`config.mk`:
```
export PLATFORM = asap7
export DESIGN_NAME = dynamixel_sync_write
export DESIGN_NICKNAME = d
export VERILOG_FILES = /design/src/rtl/dynamixel_pkg.sv /design/src/rtl/dynamixel_crc16.sv /design/src/rtl/uart.sv /design/src/rtl/dynamixel_sync_write.sv
export SDC_FILE = /design/constraint.sdc
export NUM_CORES = 1
export LEC_CHECK = 0
export BUFFER_PORTS_ARGS = -buffer_cell BUFx2_ASAP7_75t_R
export CORE_AREA = 1 1 16.2 16.4
export CORNER = BC
export DETAILED_ROUTE_END_ITERATION = 10
export DIE_AREA = 0 0 17.2 17.4
export GPL_ROUTABILITY_DRIVEN = 0
export PLACE_DENSITY = 0.89
export REMOVE_ABC_BUFFERS = 1
export SLEW_MARGIN = 20
export SYNTH_ARGS = -nofsm -noshare
export SYNTH_HDL_FRONTEND = slang
export SYNTH_SLANG_ARGS = --single-unit
```
`constraint.sdc`:
```
# times in ps, capacitances in fF
create_clock -name clock -period 1050 [get_ports clock]
set_input_delay 157.5 -clock clock [delete_from_list [all_inputs] [get_ports clock]]
set_output_delay 157.5 -clock clock [all_outputs]
set_load 5 [all_outputs]
```
`src/rtl/dynamixel_pkg.sv`:
```
// Shared definitions for Dynamixel Protocol 2.0 frame builders.
//   - fixed header bytes, broadcast ID, instruction codes
//   - sync-write FSM state and frame-phase enums
//   - crc16_update: one-byte step of CRC-16/BUYPASS (poly 0x8005, init 0,
//     no reflection, no final xor)
package dynamixel_pkg;

  localparam logic [7:0]  HDR0            = 8'hFF;
  localparam logic [7:0]  HDR1            = 8'hFF;
  localparam logic [7:0]  HDR2            = 8'hFD;
  localparam logic [7:0]  HDR3            = 8'h00;
  localparam logic [7:0]  BROADCAST_ID    = 8'hFE;
  localparam logic [7:0]  INST_SYNC_WRITE = 8'h83;
  localparam logic [15:0] CRC16_POLY      = 16'h8005;

  typedef enum logic [1:0] {S_IDLE, S_ISSUE, S_GUARD, S_DRAIN} state_e;

  // Which part of the frame the byte mux is pointing at.
  typedef enum logic [2:0] {PH_FIX, PH_DATA, PH_CRCL, PH_CRCH, PH_END} phase_e;

  function automatic logic [15:0] crc16_update(input logic [7:0]  b,
                                               input logic [15:0] crc);
    logic [15:0] c;
    c = crc ^ {b, 8'h00};
    for (int i = 0; i < 8; i++) begin
      c = c[15] ? ((c << 1) ^ CRC16_POLY) : (c << 1);
    end
    return c;
  endfunction

endpackage

```
`src/rtl/dynamixel_crc16.sv`:
```
// Registered CRC-16/BUYPASS accumulator, reusable by any frame builder.
//   clock  in   system clock
//   clear  in   synchronous clear to 0x0000 (has priority over en)
//   en     in   fold data into the running CRC
//   data   in   byte to fold
//   crc    out  current CRC value
module dynamixel_crc16
  import dynamixel_pkg::*;
(
  input  logic        clock,
  input  logic        clear,
  input  logic        en,
  input  logic [7:0]  data,
  output logic [15:0] crc
);

  logic [15:0] crc_q;

  always_ff @(posedge clock) begin
    if (clear)   crc_q <= '0;
    else if (en) crc_q <= crc16_update(data, crc_q);
  end

  assign crc = crc_q;

endmodule

```
`src/rtl/uart.sv`:
```
// Existing 8N1 UART transmitter (no reset; all-zero state is idle).
//   clock  in   system clock
//   send   in   load data and start a character when done==1
//   data   in   8-bit character, sent LSB first
//   done   out  1 while idle / ready for the next character
//   pin    out  TX line, idle high
module uart #(
  parameter int clocks_per_bit = 1
) (
  input  logic       clock,
  input  logic       send,
  input  logic [7:0] data,
  output logic       done,
  output logic       pin
);

  localparam int CW = (clocks_per_bit > 1) ? $clog2(clocks_per_bit) : 1;

  logic [3:0]    bits_q;
  logic [CW-1:0] tick_q;
  logic [9:0]    shift_q;

  always_ff @(posedge clock) begin
    if (bits_q == 4'd0) begin
      tick_q <= '0;
      if (send) begin
        bits_q  <= 4'd10;
        shift_q <= {1'b1, data, 1'b0};
      end
    end else if (tick_q == CW'(clocks_per_bit - 1)) begin
      tick_q  <= '0;
      bits_q  <= bits_q - 4'd1;
      shift_q <= {1'b1, shift_q[9:1]};
    end else begin
      tick_q <= tick_q + 1'b1;
    end
  end

  assign done = (bits_q == 4'd0);
  assign pin  = done | shift_q[0];

endmodule

```
`src/rtl/dynamixel_sync_write.sv`:
```
// Dynamixel Protocol 2.0 Sync Write (0x83) frame generator for CHANNELS servos.
//   clock       in   system clock
//   reset       in   synchronous, active-high
//   send        in   frame request, accepted only while idle
//   data        in   channel k at [k*DATA_BYTES*8 +: DATA_BYTES*8], sent LSB first
//   busy        out  frame in progress
//   frame_done  out  1-cycle pulse once the last CRC byte has left the uart
//   pin         out  uart TX line, idle high
//   tx_enable   out  half-duplex driver enable (only with DYNAMIXEL_TX_ENABLE_EN)
// Optional feature macro: DYNAMIXEL_TX_ENABLE_EN.
module dynamixel_sync_write
  import dynamixel_pkg::*;
#(
  parameter int clocks_per_bit = 1,
  parameter int CHANNELS       = 4,
  parameter int DATA_BYTES     = 4,
  parameter int ADDRESS        = 116,
  parameter int FIRST_ID       = 2
) (
  input  logic                           clock,
  input  logic                           reset,
  input  logic                           send,
  input  logic [CHANNELS*DATA_BYTES*8-1:0] data,
  output logic                           busy,
  output logic                           frame_done,
  output logic                           pin
`ifdef DYNAMIXEL_TX_ENABLE_EN
  ,
  output logic                           tx_enable
`endif
);

  localparam int          NB     = CHANNELS * DATA_BYTES;
  localparam int          LEN    = 7 + CHANNELS * (1 + DATA_BYTES);
  localparam logic [15:0] LEN16  = 16'(LEN);
  localparam logic [15:0] ADDR16 = 16'(ADDRESS);

  if (CHANNELS < 1 || CHANNELS > 32 || DATA_BYTES < 1 || DATA_BYTES > 4 ||
      ADDRESS < 0 || ADDRESS > 65535 || FIRST_ID < 0 ||
      FIRST_ID + CHANNELS - 1 > 252 || LEN > 65535) begin : g_param_check
    $error("dynamixel_sync_write: parameter out of range");
  end

  state_e          state_q, state_d;
  phase_e          phase_q, phase_d;
  logic [3:0]      idx_q, idx_d;
  logic [4:0]      slot_q, slot_d;
  logic [2:0]      bis_q, bis_d;
  logic            send_q, send_d;
  logic            done_q, done_d;
  logic [NB*8-1:0] shadow_q;
  logic [7:0]      byte_q;
  logic [7:0]      cur_byte;
  logic [15:0]     crc;
  logic            uart_done;
  logic            accept, issue;
  int              bsel;

  // A request landing on the frame_done cycle is dropped.
  assign accept = (state_q == S_IDLE) && send && !done_q;
  assign issue  = (state_q == S_ISSUE) && uart_done;

  always_comb begin
    state_d = state_q;
    phase_d = phase_q;
    idx_d   = idx_q;
    slot_d  = slot_q;
    bis_d   = bis_q;
    send_d  = 1'b0;
    done_d  = 1'b0;
    case (state_q)
      S_IDLE: begin
        if (accept) begin
          state_d = S_ISSUE;
          phase_d = PH_FIX;
          idx_d   = '0;
          slot_d  = '0;
          bis_d   = '0;
        end
      end
      S_ISSUE: begin
        if (uart_done) begin
          send_d  = 1'b1;
          state_d = S_GUARD;
          case (phase_q)
            PH_FIX: begin
              if (idx_q == 4'd11) phase_d = PH_DATA;
              else                idx_d   = idx_q + 4'd1;
            end
            PH_DATA: begin
              if (bis_q == 3'(DATA_BYTES)) begin
                bis_d = '0;
                if (slot_q == 5'(CHANNELS - 1)) phase_d = PH_CRCL;
                else                            slot_d  = slot_q + 5'd1;
              end else begin
                bis_d = bis_q + 3'd1;
              end
            end
            PH_CRCL: phase_d = PH_CRCH;
            PH_CRCH: phase_d = PH_END;
            default: phase_d = PH_END;
          endcase
        end
      end
      // The uart only drops done the cycle after it samples send, so skip one cycle.
      S_GUARD: state_d = (phase_q == PH_END) ? S_DRAIN : S_ISSUE;
      S_DRAIN: begin
        if (uart_done) begin
          done_d  = 1'b1;
          state_d = S_IDLE;
        end
      end
      default: state_d = S_IDLE;
    endcase
  end

  always_comb begin
    cur_byte = 8'h00;
    bsel     = int'(slot_q) * DATA_BYTES + int'(bis_q) - 1;
    case (phase_q)
      PH_FIX: begin
        case (idx_q)
          4'd0:    cur_byte = HDR0;
          4'd1:    cur_byte = HDR1;
          4'd2:    cur_byte = HDR2;
          4'd3:    cur_byte = HDR3;
          4'd4:    cur_byte = BROADCAST_ID;
          4'd5:    cur_byte = LEN16[7:0];
          4'd6:    cur_byte = LEN16[15:8];
          4'd7:    cur_byte = INST_SYNC_WRITE;
          4'd8:    cur_byte = ADDR16[7:0];
          4'd9:    cur_byte = ADDR16[15:8];
          4'd10:   cur_byte = 8'(DATA_BYTES);
          default: cur_byte = 8'h00;
        endcase
      end
      PH_DATA: begin
        if (bis_q == 3'd0) begin
          cur_byte = 8'(FIRST_ID) + {3'b000, slot_q};
        end else begin
          for (int k = 0; k < NB; k++) begin
            if (bsel == k) cur_byte = shadow_q[k*8 +: 8];
          end
        end
      end
      PH_CRCL: cur_byte = crc[7:0];
      PH_CRCH: cur_byte = crc[15:8];
      default: cur_byte = 8'h00;
    endcase
  end

  always_ff @(posedge clock) begin
    if (reset) begin
      state_q <= S_IDLE;
      phase_q <= PH_FIX;
      idx_q   <= '0;
      slot_q  <= '0;
      bis_q   <= '0;
      send_q  <= 1'b0;
      done_q  <= 1'b0;
    end else begin
      state_q <= state_d;
      phase_q <= phase_d;
      idx_q   <= idx_d;
      slot_q  <= slot_d;
      bis_q   <= bis_d;
      send_q  <= send_d;
      done_q  <= done_d;
    end
  end

  // Byte is captured at issue because the counters move on in the same cycle.
  always_ff @(posedge clock) begin
    if (accept) shadow_q <= data;
    if (issue)  byte_q   <= cur_byte;
  end

  dynamixel_crc16 u_crc (
    .clock (clock),
    .clear (reset || accept || (state_q == S_DRAIN && uart_done)),
    .en    (issue && (phase_q == PH_FIX || phase_q == PH_DATA)),
    .data  (cur_byte),
    .crc   (crc)
  );

  uart #(.clocks_per_bit(clocks_per_bit)) u_uart (
    .clock (clock),
    .send  (send_q),
    .data  (byte_q),
    .done  (uart_done),
    .pin   (pin)
  );

`ifdef DYNAMIXEL_TX_ENABLE_EN
  logic txen_q, txen_d;

  // Set together with the uart strobe, released the cycle after frame_done.
  always_comb begin
    txen_d = txen_q;
    if (issue)  txen_d = 1'b1;
    if (done_q) txen_d = 1'b0;
  end

  always_ff @(posedge clock) begin
    if (reset) txen_q <= 1'b0;
    else       txen_q <= txen_d;
  end

  assign tx_enable = txen_q;
`endif

  assign busy       = (state_q != S_IDLE);
  assign frame_done = done_q;

endmodule

```
After elaboration in Yosys (flattened, before gate mapping)
Memory sizes are Yosys's and may differ from the RTL's. A register that Yosys moved wholly into a read port is not among the register bits.
Cells that the tools add are included.
Widths: inputs -> output; s select.
{"block": "word_totals", "reg_bits": 186, "rom_bits": 128, "inputBits": 131, "out_inout_bits": 3, "wordCells": 160, "mem_count": 1}
{"name": "(no name shown)", "words": 16, "word_bits": 8, "read_ports": 1, "rd_ports_with_merged_regs": 1, "wr": 0, "line_no": "dynamixel_sync_write.sv:122", "text": "case (idx_q)"}
{"block": "op_classes", "addsub": 8, "eq_ne": 38, "mux": 62, "bitwise": 13, "n_reduce_logical": 25}
{"op": "$mux 8", "count": 17}
{"op": "$mux 16", "count": 8}
{"op": "$eq 9x5->1 const B", "count": 8}
{"op": "$eq 9x4->1 const B", "count": 4}
{"op": "$mux 4", "count": 9}
{"op": "$logic_not 32->1", "count": 1}
{"op": "$pmux 8 s4", "count": 1}
{"op": "$mux 10", "count": 3}
{"op": "$mux 5", "count": 5}
{"op": "$mux 3", "count": 8}
{"op": "$not 3->3", "count": 8}
{"op": "$eq 9x3->1 const B", "count": 2}
{"op": "$xor 16x16->16", "count": 1}
{"op": "$ne 2x1->1 const B", "count": 6}
{"op": "$pmux 3 s2", "count": 2}
{"op": "$reduce_and 6->1", "count": 2}
{"op": "$pmux 5 s2", "count": 1}
{"op": "$eq 9x2->1 const B", "count": 1}
{"op": "$ne 3x3->1 const B", "count": 3}
{"op": "$pmux 3 s3", "count": 1}
{"op": "$sub 8x1->9 const B", "count": 1}
{"op": "$add 7x3->8", "count": 1}
{"op": "$mux 2", "count": 4}
{"op": "$ne 2x2->1 const B", "count": 4}
{"op": "30 further kinds", "count": 45}

Depth between registers and ports, before layout
{"block": "depth", "depth_word": 38, "ltp_mapped": 19, "depth_no_buf": 15}

Cells and area by module
A second synthesis with hierarchy kept.
{"block": "unflattened", "hier_cells": 1070, "hier_area_um2": 141.455}
{"mod": "dynamixel_sync_write", "n_inst": 1, "cells_per_inst": 914, "area_each_um2": 119.454, "seq_area_each_um2": 47.239}
{"mod": "dynamixel_crc16", "n_inst": 1, "cells_per_inst": 95, "area_each_um2": 13.151, "seq_area_each_um2": 4.666}
{"mod": "uart", "n_inst": 1, "cells_per_inst": 61, "area_each_um2": 8.850, "seq_area_each_um2": 4.082}

Worst setup path before layout
No wires, ideal clock.
{"block": "synth_path", "path_type": "flip-flop to flip-flop", "start": "register slot_q[0]", "end": "register u_crc.crc_q[15] (netlist: u_crc.crc[15])", "t_arrival_ps": 448.2, "setup_slack_ps": 586.9, "stages_incl_launch_ff": 19, "synth_period_minus_slack_ps": 463.1, "path_cell_list": "DFFHQNx1 -> BUFx6f -> AND5x2 -> AO21x1 -> XNOR2x2 -> OR4x2 -> BUFx6f -> OR3x1 -> BUFx3 -> OA211x2 -> OA211x2 -> OA211x2 -> OA211x2 -> AO21x1 -> XOR2x2 -> INVx2 -> OA211x2 -> OR4x1 -> NOR3x1"}
{"block": "synth_via", "elab_chain_len": 31, "elab_cells_between_ends": 53, "cone_classes": "add/sub (3); eq/ne (15); mux (26); bitwise (8); reduce/logical (1)"}
{"item": "from (decl)", "line_no": "dynamixel_sync_write.sv:47", "text": "logic [4:0] slot_q, slot_d;"}
{"item": "from (signal assigned)", "line_no": "dynamixel_sync_write.sv:165", "text": "slot_q <= slot_d;"}
{"item": "$add 7x3->8", "line_no": "dynamixel_sync_write.sv:119", "text": "bsel = int'(slot_q) * DATA_BYTES + int'(bis_q) - 1;"}
{"item": "$sub 8x1->9", "line_no": "dynamixel_sync_write.sv:119"}
{"item": "$logic_not 32->1", "line_no": "dynamixel_sync_write.sv:142", "text": "if (bsel == k) cur_byte = shadow_q[k*8 +: 8];"}
{"item": "$mux 8 (16 in a row)", "line_no": "dynamixel_sync_write.sv:142"}
{"item": "$mux 8 *", "line_no": "dynamixel_sync_write.sv:138", "text": "if (bis_q == 3'd0) begin"}
{"item": "$pmux 8 s4 *", "line_no": "dynamixel_sync_write.sv:120", "text": "case (phase_q)"}
{"item": "$xor 16x16->16 *", "line_no": "dynamixel_pkg.sv:24", "text": "c = crc ^ {b, 8'h00};"}
{"item": "$mux 16 * (6 in a row)", "line_no": "dynamixel_pkg.sv:26", "text": "c = c[15] ? ((c << 1) ^ CRC16_POLY) : (c << 1);"}
{"item": "$not 3->3 (no source line) / $mux 16 (equally long branches)"}
{"item": "$mux 16 * (2 in a row)", "line_no": "dynamixel_pkg.sv:26"}
{"item": "to (signal assigned)", "line_no": "dynamixel_crc16.sv:21", "text": "else if (en) crc_q <= crc16_update(data, crc_q);"}
{"item": "to (decl)", "line_no": "dynamixel_crc16.sv:17", "text": "logic [15:0] crc_q;"}
Every way passes the cells marked *; elsewhere a longest branch is shown, timed or not.
A chain may end at the register's enable or synchronous reset.

Worst setup path after layout
{"block": "layout_path", "start": "register bis_q[1]", "end": "register u_crc.crc_q[15] (netlist: u_crc.crc[15])"}
{"block": "layout_via", "elab_chain_len": 31, "elab_cells_between_ends": 53, "cone_classes": "add/sub (2); eq/ne (15); mux (26); bitwise (8); reduce/logical (2)"}
{"item": "from (decl)", "line_no": "dynamixel_sync_write.sv:48", "text": "logic [2:0] bis_q, bis_d;"}
{"item": "from (signal assigned)", "line_no": "dynamixel_sync_write.sv:166", "text": "bis_q <= bis_d;"}
{"item": "$add 7x3->8", "line_no": "dynamixel_sync_write.sv:119"}
{"item": "$sub 8x1->9", "line_no": "dynamixel_sync_write.sv:119"}
{"item": "$logic_not 32->1", "line_no": "dynamixel_sync_write.sv:142"}
{"item": "$mux 8 (16 in a row)", "line_no": "dynamixel_sync_write.sv:142"}
{"item": "$mux 8 *", "line_no": "dynamixel_sync_write.sv:138"}
{"item": "$pmux 8 s4 *", "line_no": "dynamixel_sync_write.sv:120"}
{"item": "$xor 16x16->16 *", "line_no": "dynamixel_pkg.sv:24"}
{"item": "$mux 16 * (6 in a row)", "line_no": "dynamixel_pkg.sv:26"}
{"item": "$not 3->3 (no source line) / $mux 16 (equally long branches)"}
{"item": "$mux 16 * (2 in a row)", "line_no": "dynamixel_pkg.sv:26"}
Marked as above.

==> run summary <==
DR DRC count -> 0
Core ar. -> 229.4 µm²
Hold Fails Final Rpt -> 0
Area grow syn2layout -> 10.31%
# setup viols final -> 0
PwrDens -> 6804 nW/µm²
Setup crit start kind -> flop
Setup WS post-layout -> 479.0 ps
Sequential share of the synthesized area -> 38.56%
Clock Path Buffers -> 2
# rows -> 56
Count leader, synth -> DFFHQNx1
Tmin final -> 571.0 ps
Setup CP Type -> reg -> reg
Total number of H-tree levels -> 4
Routed WL -> 3057 µm
Synth warnings -> 1
Ant. Diodes -> 0
Peak VDD IR -> 2317 µV
Most frequent CP cell -> OA211x2
Post-DP HPWL -> 2276 µm
PostCTS Resize Cnt -> 0
Critical Path AT -> 624 ps
Placed Instances -> 1293
Global route overflow -> 0
Post-Place Setup Slack -> 488.5 ps
Lkg Pwr -> 100.6 nW
Worst-Skew Late Latency -> 68 ps
Die area -> 299.3 µm²
Antenna-violating nets left -> 0
DRT Pass-1 Iters -> 4
Slew Viols, Final -> 0
Critical path data required time -> 1103 ps
Number of nets in the layout -> 1331
GRT Total Usage -> 12.20%
Worst-path cell chain -> AND5x2 -> AO21x1 -> XNOR2x2 -> OR4x2 -> OR3x1 -> OA211x2 -> OA211x2 -> OA211x2 -> OA31x2 -> XOR2x2 -> AND3x1 -> NOR2x1 -> OA211x2 -> OR4x1 -> NOR3x1
DR vias -> 10623
Status -> finished clean
First-pass GRT wire length -> 4764 µm
First DRT Iteration DRCs -> 322
Slew @ Worst Pin -> 244.8 ps
Yosys reg bits -> 192
RSZ-0062 raised after global routing -> false
Worst path slowest cell -> DFFHQNx1
Port bufs -> 133
Tcrit/Tclk final -> 54.38%
Largest net degree at the start of global routing -> 75
Chip height -> 17.40 µm
Hold slack -> 35.10 ps
Post-route insts no fill -> 1325
CTS tree -> done
Top post-synthesis cells by area -> DFFHQNx1 39%, AO21x1 11%, NOR2x1 9.0%
Top cells by count, synth -> 192 x DFFHQNx1, 181 x AO21x1, 150 x NOR2x1
Crit end category -> flop
Starting Density -> 63.29%
Clk_skew -> 7.950 ps
Wire per inst -> 2.307 µm
Clock root cell -> BUFx4
Primary FF master, synth -> DFFHQNx1
Gate Count Post-Synth -> 1116
Post-Route Setup TNS -> 0 ps
Final Util -> 69.81%
Die width -> 17.20 µm
Area leader, netlist -> DFFHQNx1
Max Cap Violations -> 0
Asr flop ratio synth -> 0%
CTS buffer count -> 17
Fraction of layout cells with a size suffix above 1 -> 32.32%
# IOs -> 134
Via/cell ratio -> 8.017
Synth Cell Area -> 145.2 µm²
Setup Buffers After CTS -> 0
Synth unique cells -> 42
Post-CTS Hold Buffers -> 0
CTS sink cnt -> 192
Hold WC Path Type -> reg -> reg
CP peak stage delay -> 95 ps
Fmax -> 1751 MHz
Worst slew margin -> 23.49%
Yosys top cell area share -> 38.56%
Vias in the first global route -> 9667
Clock-pin transition on the worst setup and hold timing paths -> 15 ps
Syn Area/Cell -> 0.1301 µm²
Max FO, Critical Path -> 32
-- path summary, 6_finish.rpt --
check | cells after the start | end | startpoint | slack, ps
worst max-delay path | 15 | u_crc.crc[15] | bis_q[1] | 479
worst min-delay path | 1 | u_uart.shift_q[5] | u_uart.shift_q[5] | 35
worst max register to register | 15 | u_crc.crc[15] | bis_q[1] | 479
worst min register to register | 1 | u_uart.shift_q[5] | u_uart.shift_q[5] | 35
-- power by group --
group	total (mW)	leakage, nW	internal (mW)	switching, mW
Combinational	0.356	65.8	0.181	0.175
Sequential	0.494	29.8	0.421	0.0737
Clock	0.240	5.05	0.116	0.123
-- cell type report --
| class | instances | area, µm² |
|---|---|---|
| Clock buffer | 19 | 3.878 |
| Clock inverter | 13 | 3.353 |
| Fill cell | 1101 | 69.26 |
| Inverter | 53 | 2.333 |
| Multi-Input combinational cell | 799 | 81.36 |
| Sequential cell | 192 | 55.99 |
| Tap cell | 112 | 3.266 |
| Tie cell | 1 | 0.04374 |
| Timing Repair Buffer | 136 | 9.958 |
-- logic make-up (layout without fill, tap and decap cells) --
kind of cell | count (synthesis) | count (layout) | share of synthesized area, %
AO/OA/AOI/OAI | 387 | 387 | 28.73
XOR/XNOR | 24 | 24 | 2.651
flip-flops | 192 | 192 | 38.56
other | 1 | 1 | 0.03012
AND/OR/NAND/NOR | 388 | 388 | 24.64
buffers and inverters | 124 | 221 | 5.392
-- layout by cell type, fill, tap and decap left out, types with 9 or more instances in the layout --
cell type and n:
OR4x1 20, BUFx10 16, AO21x1 181, AND4x1 12
OA22x2 17, OR2x2 26, OR3x1 38, OA21x2 45
INVx1 52, AOI21x1 15, OA211x2 55, XNOR2x2 16
NOR2x1 150, NAND2x1 52, BUFx2 134, AND2x2 36
OAI22x1 9, DFFHQNx1 192, AND3x1 32, OAI21x1 26
-- state kept, by name, indices dropped and copies added (netlist names), named ones only --
register / count
u_uart.bits_q: 4
u_uart.tick_q: 1
frame_done: 1
send_q: 1
u_uart.shift_q: 9
idx_q: 4
shadow_q: 128
byte_q: 8
bis_q: 3
state_q: 2
phase_q: 3
slot_q: 5
u_crc.crc: 16
-- through the flow --
step	area, µm²	power (mW)
after floorplan	139.7	0.8606
after global placement	152.9	0.8479
after detailed placement	152.9	0.8531
after CTS	160.2	1.086
after global routing	160.2	1.116
final	160.2	1.090
-- critical path, delay by kind of cell, from the launching register on --
kind | cells | cell delay [ps]
simple gates | 7 | 239
xor+xnor | 2 | 57
compound gates | 6 | 155
flops | 1 | 95
-- routing by layer --
metal | global-route usage, % | wire [µm] | vias to the layer above
M1 | - | - | 4111
M2 | 27.18 | 1068 | 5654
M3 | 25.57 | 1549 | 742
M4 | 3.128 | 323 | 116
M5 | 3.409 | 116 | 0
M6 | 0 | 0 | 0
M7 | 0 | 0 | -
No activity file was read; power rests on OpenSTA's default activity.
